$ cat src/rtl/lab_pkg.sv
// Shared types and constants for the calculation controller and its result buffer.
package lab_pkg;

    // Occupancy view of the result FIFO.
    typedef enum logic [1:0] {
        BUF_EMPTY,
        BUF_PARTIAL,
        BUF_FULL
    } buf_state_t;

    // Width of one result word produced by the controller.
    localparam int RESULT_W = 16;

endpackage

$ cat src/rtl/result_buffer_fifo_ptr.sv
// Wrapping FIFO pointer: advances by one on i_inc and wraps DEPTH-1 -> 0.
module fifo_ptr #(
    parameter int DEPTH = 4
) (
    input  logic                     clk,
    input  logic                     rst,
    input  logic                     i_inc,
    output logic [$clog2(DEPTH)-1:0] o_ptr
);

    localparam int PW = $clog2(DEPTH);

    logic [PW-1:0] r_ptr;

    // Pointer register; explicit wrap keeps intent clear even though DEPTH is a power of two.
    always_ff @(posedge clk or negedge rst) begin
        if (!rst) begin
            r_ptr <= '0;
        end else if (i_inc) begin
            if (r_ptr == PW'(DEPTH - 1)) begin
                r_ptr <= '0;
            end else begin
                r_ptr <= r_ptr + PW'(1);
            end
        end
    end

    assign o_ptr = r_ptr;

endmodule

$ cat src/rtl/result_buffer.sv
// Result FIFO between the calculation controller and its consumer.
// Captures a word on every accepted in_valid, presents the oldest word over
// valid/ready, and flags pushes dropped while full.
module result_buffer
    import lab_pkg::*;
#(
    parameter int DATA_W = RESULT_W,
    parameter int DEPTH  = 4
) (
    input  logic                     clk,
    input  logic                     rst,
    input  logic                     in_valid,
    input  logic [DATA_W-1:0]        in_data,
    output logic                     in_ready,
    output logic                     out_valid,
    output logic [DATA_W-1:0]        out_data,
    input  logic                     out_ready,
    output logic [$clog2(DEPTH):0]   count,
    output logic                     overflow,
    input  logic                     clr_ovf
);

    localparam int PW = $clog2(DEPTH);
    localparam int CW = PW + 1;

    logic [DATA_W-1:0] r_mem [DEPTH];
    logic [CW-1:0]     r_count;
    logic [CW-1:0]     w_count_next;
    buf_state_t        r_state;
    buf_state_t        w_state_next;
    logic              r_in_ready;
    logic              r_overflow;
    logic [PW-1:0]     w_wr_ptr;
    logic [PW-1:0]     w_rd_ptr;
    logic              w_full;
    logic              w_empty;
    logic              w_push;
    logic              w_pop;
    logic              w_drop;

    // Push is gated by full only, never by a same-cycle pop: no ready-to-ready path.
    assign w_full  = (r_state == BUF_FULL);
    assign w_empty = (r_state == BUF_EMPTY);
    assign w_push  = in_valid & ~w_full;
    assign w_pop   = ~w_empty & out_ready;
    assign w_drop  = in_valid & w_full;

    fifo_ptr #(.DEPTH(DEPTH)) u_wr_ptr (
        .clk   (clk),
        .rst   (rst),
        .i_inc (w_push),
        .o_ptr (w_wr_ptr)
    );

    fifo_ptr #(.DEPTH(DEPTH)) u_rd_ptr (
        .clk   (clk),
        .rst   (rst),
        .i_inc (w_pop),
        .o_ptr (w_rd_ptr)
    );

    // Next occupancy and storage state from pre-edge push/pop.
    always_comb begin
        w_count_next = r_count;
        w_state_next = r_state;
        case ({w_push, w_pop})
            2'b10:   w_count_next = r_count + CW'(1);
            2'b01:   w_count_next = r_count - CW'(1);
            default: w_count_next = r_count;
        endcase
        case (r_state)
            BUF_EMPTY: begin
                if (w_push) w_state_next = BUF_PARTIAL;
            end
            BUF_PARTIAL: begin
                if (w_push && !w_pop && r_count == CW'(DEPTH - 1)) begin
                    w_state_next = BUF_FULL;
                end else if (w_pop && !w_push && r_count == CW'(1)) begin
                    w_state_next = BUF_EMPTY;
                end
            end
            BUF_FULL: begin
                if (w_pop) w_state_next = BUF_PARTIAL;
            end
            default: w_state_next = BUF_EMPTY;
        endcase
    end

    // State, count and registered in_ready (derived from the next state so it tracks count).
    always_ff @(posedge clk or negedge rst) begin
        if (!rst) begin
            r_state    <= BUF_EMPTY;
            r_count    <= '0;
            r_in_ready <= 1'b1;
        end else begin
            r_state    <= w_state_next;
            r_count    <= w_count_next;
            r_in_ready <= (w_state_next != BUF_FULL);
        end
    end

    // Sticky overflow; a drop in the same cycle as clr_ovf keeps it set.
    always_ff @(posedge clk or negedge rst) begin
        if (!rst) begin
            r_overflow <= 1'b0;
        end else if (w_drop) begin
            r_overflow <= 1'b1;
        end else if (clr_ovf) begin
            r_overflow <= 1'b0;
        end
    end

    // Storage array; contents are intentionally not reset.
    always_ff @(posedge clk) begin
        if (w_push) r_mem[w_wr_ptr] <= in_data;
    end

    // Head word is forced to zero while empty so stale/uninitialised storage never shows.
    assign out_data  = w_empty ? '0 : r_mem[w_rd_ptr];
    assign out_valid = ~w_empty;
    assign in_ready  = r_in_ready;
    assign count     = r_count;
    assign overflow  = r_overflow;

endmodule

$ cat config.mk
export PLATFORM = ihp-sg13g2
export DESIGN_NAME = result_buffer
export DESIGN_NICKNAME = d
export VERILOG_FILES = /design/src/rtl/lab_pkg.sv /design/src/rtl/result_buffer_fifo_ptr.sv /design/src/rtl/result_buffer.sv
export SDC_FILE = /design/constraint.sdc
export NUM_CORES = 1
export LEC_CHECK = 0
export BUFFER_PORTS_ARGS = -buffer_cell sg13g2_buf_2
export CAP_MARGIN = 40
export CORE_ASPECT_RATIO = 1.4
export CORE_UTILIZATION = 40
export CTS_CLUSTER_SIZE = 4
export DETAILED_ROUTE_END_ITERATION = 12
export GPL_TIMING_DRIVEN = 0
export SLEW_MARGIN = 15
export SYNTH_ARGS = -nofsm -noshare
export SYNTH_HDL_FRONTEND = slang
export SYNTH_SLANG_ARGS = --single-unit
$ cat constraint.sdc
create_clock -name clk -period 3.8 [get_ports clk]
set_clock_uncertainty 0.1 [all_clocks]
set_input_delay 0.38 -clock clk [delete_from_list [all_inputs] [get_ports clk]]
set_output_delay 0.38 -clock clk [all_outputs]
set_load 0.005 [all_outputs]
==> results of run 1 <==
[cell type report]
cell class	count	area [sq um]
tie	64	464
sequential	75	3670
inverter	4	21.8
multi-input combinational	144	2430
buffer	15	207
timing repair buffer	55	474
clock buffer	17	749
clock inverter	5	27.2
fill	854	7600
[per-stage QoR]
stage                     hold slack, ps  instance area, sq um  setup WS (ps)  instances  total power, mW
after floorplan                      174                  6790           2450        302             2.49
after global placement               178                  7170           2170        343             2.80
after detailed placement             182                  7270           1670        357             2.85
after CTS                            153                  8040           1350        379             3.76
after global routing                 144                  8040           1260        379             3.89
final                                171                  8040           1390        379             3.71
[metal layers]
| metal | part of all wire | track usage | routed length, um | vias to the layer above |
|---|---|---|---|---|
| Metal4 | 0.0095 | 0 | 98 | 0 |
| Metal2 | 0.56 | 0.147 | 5750 | 911 |
| Metal3 | 0.43 | 0.0918 | 4490 | 28 |
| Metal1 | - | - | - | 1150 |
| Metal5 | 0 | 0 | 0 | - |
[layout by cell type (no fill, tap or decap), types with 3 or more instances in the layout]
cell type  synthesis  routed
a21oi_1            5       5
and2_1            17      17
buf_1              6      20
buf_16             1      17
buf_2              3      44
buf_4              3       3
buf_8              2       3
dfrbpq_1          75      75
inv_1              4       9
mux2_1            58      58
mux2_2             6       6
mux4_1            16      16
nand2_1            3       3
nand3_1            4       4
nor2_1             4       4
nor2b_1            6       6
o21ai_1            4       4
tiehi              1      64
xnor2_1            5       5
[critical path, stage by stage, from the launching register on]
cell,delay [ps]
dfrbpq_1,170
buf_2,90
buf_1,340
buf_4,230
buf_1,320
mux4_1,310
and2_1,90
buf_2,80
[flip-flops by register name, summed over array words and instances (netlist names)]
name / cells
in_ready: 1
u_wr_ptr.o_ptr: 2
r_mem: 64
r_state: 2
u_rd_ptr.o_ptr: 2
count: 3
overflow: 1
[worst max path at each step]
stage,endpoint,cells past startpoint
finish,out_data[7],7
CTS,out_data[7],7
global route,out_data[12],7
floorplan,out_data[10],4
detailed placement,out_data[7],7
global placement,out_data[6],5
[power groups by stage]
stage / sequential [mW] / clock [mW] / combinational, mW
finish: 1.74 / 0.892 / 1.07
floorplan: 1.71 / 0 / 0.780
global placement: 1.75 / 0 / 1.06
global route: 1.78 / 0.941 / 1.18
detailed placement: 1.76 / 0 / 1.09
CTS: 1.75 / 0.908 / 1.10
[cell families after synthesis]
group / share of synthesized area
AND/OR/NAND/NOR: 0.0650
flip-flops: 0.580
XOR/XNOR: 0.0160
buffers and inverters: 0.0361
other: 0.00115
AO/OA/AOI/OAI: 0.0206
multiplexers: 0.281
==> run_results.csv, run 1 <==
group,metric,value,unit
status,status,"complete, but fails checks",
status,violations,"fanout limit",
placed_design,globalplace.congestion,0.478,
power,power_frac_seq,0.470,
detailed_routing,post-route-drc-count,0,
synthesis,syn_area,6340,sq um
synthesis,synth_seq_cells,75,
hold_path,hold_path.class,"input port to register",
power,p_switching,771,uW
setup_path,crit_start,"u_rd_ptr.o_ptr[0]",
sta,final_hold_viol_count,0,
finish,nets,397,
detailed_routing,wire_per_inst,27.3,um
setup_path,cp_max_fo,8,
hold_path,min_path_cells,3,
sta,tightestPinTransition,446,ps
setup_path,r2r_cells,8,
synthesis,netlist_top_cells_area,"dfrbpq_1 58%, mux2_1 17%, mux4_1 9.6%",
clocking,clock-sinks,75,
floorplan,rows,39,
floorplan,ios,43,
global_routing,track_usage,0.0584,
detailed_routing,vias,2089,
synthesis,synthFlopType,"dfrbpq_1",
hold_path,min_to,"overflow",
clocking,clockBufferDepth,2,
clocking,clock-root-buffer,"buf_8",
sta,rsz0062_at_grt,"false",
floorplan,die_h,184,um
synthesis,synth_warnings,1,
synthesis,avgSynthCellArea,26.5,sq um
setup_path,criticalPathCategory,"register to output port",
global_routing,grt_pass1_vias,2361,
synthesis,yosysMostFrequentCell,"dfrbpq_1",
power,intPower,2.94,mW
placed_design,hpwlAfterDp,7700,um
sta,fmaxAchievable,416,MHz
clocking,cts_tree,"built",
hold_path,worstHoldStart,"clr_ovf",
power,p_leak,533,nW
floorplan,initial_core_util,0.405,
floorplan,die_area,26000,sq um
placed_design,io_buffers,41,
setup_path,r2r-start,"r_state[0]",
global_routing,grt.overflow.total,0,
sta,setup_violations,0,
setup_path,critPathCaptureType,"output port",
floorplan,taps,0,
detailed_routing,viasPerCell,5.51,
synthesis,synthTopCellsByCount,"75 x dfrbpq_1, 58 x mux2_1, 17 x and2_1, 16 x mux4_1",
clocking,cts_resized,0,
detailed_routing,ant_nets,0,
finish,utilization,0.514,
power,power_frac_comb,0.290,
flow_run,maxCapViolCount,0,
synthesis,synth.distinct_cells,31,
power,ir_drop,3490,uV
synthesis,synthCells,239,
setup_path,r2r_slack,1900,ps
power,p_sw_frac,0.208,
clocking,cts_hold_buf,0,
sta,period_share,0.633,
global_routing,antenna_found_initial,0,
setup_path,r2r_end,"r_mem[0][12]",
clocking,htree_levels,4,
floorplan,core_area,15600,sq um
sta,finalSetupTns,0,ps
sta,maxSlewViolCount,0,
clocking,clk_pin_slew_worst_paths,30,ps
setup_path,startpoint_type,"register",
floorplan,fp.dieW,141,um
synthesis,synth_top_area_frac,0.580,
finish,n_antenna_cell,0,
sta,relSlewSlack,0.822,
setup_path,cp.arrival,1930,ps
power,power.density,461,nW/um^2
setup_path,cp.required,3320,ps
detailed_routing,drt_first_pass_iters,4,
global_routing,grt_pass1_wl,16100,um
clocking,clk_latency,290,ps
detailed_routing,routed_wl,10300,um
clocking,cts_setup_buffers,0,
power,clkPwrFrac,0.241,
synthesis,seq_area_frac_synth,0.580,
global_routing,grt_max_degree,17,
synthesis,synth_largest_area_cell,"dfrbpq_1",
sta,min_period,2410,ps
clocking,cts_made_buffers,17,
finish,area_growth_syn_to_layout,26.9,%
finish,layout-drive-gt1-share,0.206,
sta,drv_fanout,1,
detailed_routing,drt_iter0_markers,95,
(Power assumes the default switching activity.)
==> run 2, diff against run 1 <==
ABC_AREA = 1   (was default)
clock period = 2.4 ns   (was 3.8 ns; I/O delays follow)
==> run_results.csv, run 2 <==
group,metric,value,unit
synthesis,syn_area,6480,sq um
setup_path,critPathCaptureType,"output port",
sta,finalSetupTns,0,ps
sta,setup_violations,0,
finish,largest_register_ffs,64,
sta,drv_fanout,1,
placed_design,dpl.cell_count,545,
clocking,cts_hold_buf,1,
power,p_leak,516,nW
clocking,cts_tree,"built",
detailed_routing,viasPerCell,5.44,
finish,area_growth_syn_to_layout,28.0,%
synthesis,synth_xor_area_frac,0.0134,
clocking,clk_latency,300,ps
synthesis,synth_compound_area_frac,0.168,
finish,finalNonFillerCells,568,
synthesis,synth-simple-area-share,0.177,
clocking,cts_resized,0,
floorplan,ios,43,
synthesis,synthFlopType,"dfrbpq_1",
clocking,cts_setup_buffers,0,
synthesis,synth_warnings,1,
status,status,"complete, but fails checks",
global_routing,grt_pass1_vias,3175,
power,intPower,4.12,mW
power,power_frac_comb,0.276,
synthesis,synth_largest_area_cell,"dfrbpq_1",
setup_path,cp.arrival,1780,ps
placed_design,hpwlAfterDp,10600,um
floorplan,die_h,186,um
detailed_routing,wire_per_inst,24.2,um
finish,nets,586,
clocking,clockBufferDepth,2,
finish,layout-drive-gt1-share,0.144,
sta,final_hold_viol_count,0,
detailed_routing,vias,3092,
synthesis,synthCells,415,
global_routing,grt_max_degree,17,
synthesis,synth_comb_area_leader,"simple AND/OR/NAND/NOR gates",
synthesis,netlist_top_cells_area,"dfrbpq_1 57%, o21ai_1 12%, nand2_1 8.5%",
placed_design,io_buffers,42,
sta,maxSlewViolCount,0,
clocking,clock-root-buffer,"buf_8",
hold_path,worstHoldStart,"clr_ovf",
finish,final_cell_mix,"85 x o21ai_1, 76 x nand2_1, 75 x dfrbpq_1, 64 x tiehi, 57 x buf_2",
global_routing,grt_pass1_wl,21400,um
setup_path,crit_start,"u_rd_ptr.o_ptr[0]",
sta,period_share,0.882,
global_routing,antenna_found_initial,0,
setup_path,cp.required,2060,ps
finish,n_antenna_cell,0,
finish,top_register,"r_mem",
synthesis,synth_seq_cells,75,
power,p_sw_frac,0.268,
synthesis,seq_area_frac_synth,0.567,
clocking,clk_pin_slew_worst_paths,30,ps
power,power_frac_seq,0.471,
flow_run,maxCapViolCount,0,
floorplan,initial_core_util,0.411,
synthesis,synth.area.mux_share,0,
floorplan,die_area,26500,sq um
floorplan,taps,0,
global_routing,track_usage,0.0762,
hold_path,hold_path.class,"input port to register",
detailed_routing,routed_wl,13700,um
synthesis,synth.distinct_cells,20,
setup_path,r2r-start,"r_state[0]",
setup_path,startpoint_type,"register",
sta,tightestPinTransition,247,ps
clocking,clock-sinks,75,
power,finalPower,5.62,mW
sta,hold_ws,33.4,ps
finish,layout_commonest_cell,"o21ai_1",
setup_path,cp_max_fo,8,
synthesis,synth_top_area_frac,0.567,
power,p_switching,1.51,mW
floorplan,rows,39,
finish,utilization,0.526,
status,violations,"fanout limit",
clocking,cts_made_buffers,17,
clocking,htree_levels,4,
global_routing,grt.overflow.total,0,
sta,relSlewSlack,0.902,
sta,fmaxAchievable,473,MHz
synthesis,synthTopCellsByCount,"85 x o21ai_1, 76 x nand2_1, 75 x dfrbpq_1, 45 x inv_1, 33 x nand2b_1",
detailed_routing,ant_nets,0,
power,clkPwrFrac,0.253,
power,power.density,678,nW/um^2
floorplan,fp.dieW,143,um
sta,min_period,2120,ps
power,ir_drop,8100,uV
sta,rsz0062_at_grt,"false",
synthesis,avgSynthCellArea,15.6,sq um
synthesis,yosysMostFrequentCell,"o21ai_1",
detailed_routing,post-route-drc-count,0,
placed_design,globalplace.congestion,0.480,
floorplan,core_area,15800,sq um
detailed_routing,drt_iter0_markers,178,
detailed_routing,drt_first_pass_iters,4,
setup_path,criticalPathCategory,"register to output port",
==> run 2: changes by cell type after synthesis, sizes merged, moves of 12 or more <==
cell,change
o21ai,+81
nand2,+73
mux2,-64
inv,+42
nand2b,+30
a21oi,+28
nand3,+19
and2,-17
mux4,-16
buf,+12
==> run 2: per-layer routing <==
metal | vias up | track usage | part of all wire | routed length [um]
Metal3 | 85 | 0.105 | 0.39 | 5370
Metal4 | 3 | 0.00208 | 0.060 | 819
Metal2 | 1358 | 0.210 | 0.55 | 7510
Metal5 | - | 0 | 0.0020 | 27
Metal1 | 1646 | - | - | -
==> run 2: area by class of cell <==
cell class                      count  area (sq um)
Fill cell                         908          7480
Timing Repair Buffer               68           579
Clock inverter                      5          27.2
Sequential cell                    75          3670
Buffer                             27           230
Tie cell                           64           464
Inverter                           46           252
Multi-Input combinational cell    266          2320
Clock buffer                       17           749
==> run 2: critical path: stages (launching register included) <==
cell,delay (ps)
dfrbpq_1,170
buf_2,80
buf_1,170
inv_2,70
buf_2,90
buf_1,190
buf_4,170
buf_1,210
o21ai_1,130
a21oi_1,90
buf_2,100
==> run 2: worst paths after layout <==
kind                            slack, ps                end  depth (start not counted)
worst max register to register       1130       r_mem[0][15]                          7
min in group asynchronous              40         r_state[1]                          1
worst min register to register        180  u_rd_ptr.o_ptr[1]                          1
worst min-delay path                   30           overflow                          3
max in group asynchronous            1870  u_wr_ptr.o_ptr[1]                          2
worst max-delay path                  280        out_data[7]                         10
==> run 2: metrics by stage <==
stage / setup WS (ps) / area [sq um]
6_report: 284 / 8300
3_5_place_dp: 581 / 7500
3_3_place_gp: 1090 / 7320
5_1_grt: 122 / 8300
4_1_cts: 249 / 8300
2_1_floorplan: 1380 / 6940
==> run 2: power by group through the flow <==
stage,combinational [mW],sequential [mW],clock (mW)
6_report,1.55,2.65,1.42
2_1_floorplan,0.955,2.61,0
4_1_cts,1.58,2.65,1.44
5_1_grt,1.75,2.68,1.50
3_5_place_dp,1.57,2.66,0
3_3_place_gp,1.45,2.64,0
==> run 2: cell families (layout without fill, tap and decap cells) <==
logic type	count (synthesis)	count (layout)
AOI/OAI and AO/OA	119	119
xor gates and xnor gates	6	6
buffers and inverters	73	163
DFF	75	75
other	1	64
and+or+nand+nor	141	141
==> run 3, diff against run 2 <==
CTS_BUF_LIST = sg13g2_buf_4   (was default)
TNS_END_PERCENT = 50   (was default)
==> run_results.csv, run 3 (synthesis results as in run 2) <==
group,metric,value,unit
global_routing,grt_pass1_wl,21200,um
sta,min_period,2110,ps
flow_run,maxCapViolCount,0,
clocking,clock-sinks,75,
detailed_routing,dr_wl_metal3,5410,um
placed_design,io_buffers,42,
clocking,cts_made_buffers,17,
detailed_routing,metal4_length,737,um
finish,top_register,"r_mem",
setup_path,cp.arrival,1770,ps
global_routing,groute.layer.metal4.usage,0,
detailed_routing,wl_metal2,7580,um
global_routing,grt_util_metal2,0.202,
sta,period_share,0.880,
power,p_leak,526,nW
floorplan,ios,43,
detailed_routing,vias,3132,
finish,n_fill_cell,959,
clocking,cts_setup_buffers,0,
detailed_routing,wire_per_inst,24.2,um
finish,n_antenna_cell,0,
sta,final_hold_viol_count,0,
floorplan,die_h,186,um
power,power.density,607,nW/um^2
setup_path,crit_family,"buffers and inverters",
setup_path,crit_buf_inv,8,
hold_path,hold_path.class,"input port to register",
global_routing,grt_pass1_vias,3167,
finish,area_growth_syn_to_layout,20.7,%
clocking,htree_levels,4,
finish,nets,588,
setup_path,cp.required,2060,ps
sta,setup_violations,0,
finish,multi_input_area,2320,sq um
detailed_routing,viasPerCell,5.49,
finish,layout_commonest_cell,"o21ai_1",
sta,relSlewSlack,0.898,
floorplan,die_area,26500,sq um
sta,fin_ws,289,ps
sta,finalSetupTns,0,ps
floorplan,core_area,15800,sq um
setup_path,critPathCaptureType,"output port",
power,ir_drop,10100,uV
clocking,clk_latency,290,ps
setup_path,crit_path_top_delay_cell,"buf_1",
detailed_routing,drt_iter0_markers,183,
floorplan,taps,0,
status,violations,"fanout limit",
setup_path,path_cells,"buf_2, buf_1, inv_2, buf_2, buf_1, buf_4, buf_1, o21ai_1, a21oi_1, buf_2",
floorplan,rows,39,
finish,final_cell_mix,"85 x o21ai_1, 76 x nand2_1, 75 x dfrbpq_1, 64 x tiehi, 57 x buf_2",
floorplan,fp.dieW,143,um
finish,seqCellArea,3670,sq um
detailed_routing,drt_first_pass_iters,4,
global_routing,grt.overflow.total,0,
sta,fmaxAchievable,474,MHz
clocking,clk_pin_slew_worst_paths,40,ps
global_routing,antenna_found_initial,0,
detailed_routing,routed_wl,13800,um
finish,largest_register_ffs,64,
setup_path,startpoint_type,"register",
finish,layout-drive-gt1-share,0.144,
sta,rsz0062_at_grt,"false",
floorplan,initial_core_util,0.411,
status,status,"complete, but fails checks",
global_routing,grt_max_degree,17,
sta,drv_fanout,1,
global_routing,grt_busiest_layer,"Metal2",
setup_path,cp_max_fo,8,
clocking,clock-root-buffer,"buf_4",
global_routing,track_usage,0.0750,
setup_path,critPathMaxStageDelay,200,ps
placed_design,globalplace.congestion,0.480,
placed_design,pre_cts_ws,581,ps
detailed_routing,ant_nets,0,
global_routing,grt_use_metal3,0.108,
placed_design,hpwlAfterDp,10600,um
sta,maxSlewViolCount,0,
setup_path,criticalPathCategory,"register to output port",
clocking,cts_hold_buf,0,
finish,utilization,0.496,
clocking,cts_tree,"built",
clocking,cts_resized,0,
clocking,clockBufferDepth,2,
detailed_routing,post-route-drc-count,0,
sta,tightestPinTransition,255,ps
==> run 3: cell count changes in the layout (fill, tap and decap cells not counted) <==
| cell | delta |
|---|---|
| buf_16 | -16 |
| buf_4 | +17 |
| buf_8 | -1 |
| dlygate4sd3_1 | +2 |
==> run 3: final timing paths <==
path	from	end	slack [ps]	cells past startpoint
worst max-delay path	u_rd_ptr.o_ptr[0]	out_data[7]	290	10
worst min-delay path	in_valid	overflow	80	3
worst max register to register	r_state[0]	r_mem[0][5]	1110	7
worst min register to register	u_rd_ptr.o_ptr[1]	u_rd_ptr.o_ptr[1]	190	1
max in group asynchronous	rst	u_wr_ptr.o_ptr[0]	1510	3
min in group asynchronous	rst	overflow	400	2
==> run 3: final cells by class <==
class / count / share of cell area
sequential: 75 / 0.469
multi-input combinational: 266 / 0.296
buffer: 27 / 0.0294
clock buffer: 17 / 0.0315
inverter: 46 / 0.0322
tie: 64 / 0.0593
clock inverter: 5 / 0.00348
timing repair buffer: 70 / 0.0781
==> run 3: power by group <==
group          switching (mW)  internal [mW]  total, mW
logic                   0.907          0.650       1.56
registers               0.180           2.46       2.64
clock network           0.295          0.264      0.559
==> run 3: worst min-delay path: stages <==
cell     delay [ps]
buf_2            70
inv_1            60
o21ai_1          70
==> run 3: metrics by stage <==
step | cells | hold WS [ps] | area, sq um | power (mW)
CTS | 567 | 5.55 | 7780 | 4.78
floorplan | 478 | 160 | 6940 | 3.57
global placement | 520 | 173 | 7320 | 4.09
global route | 570 | 49.8 | 7830 | 5.06
detailed placement | 545 | 179 | 7500 | 4.22
finish | 570 | 78.1 | 7830 | 4.75
==> run 3: metal layers <==
layer   vias to the layer above  part of all wire
Metal2                     1400              0.55
Metal4                        4             0.054
Metal1                     1646                 -
Metal3                       82              0.39
Metal5                        -            0.0028
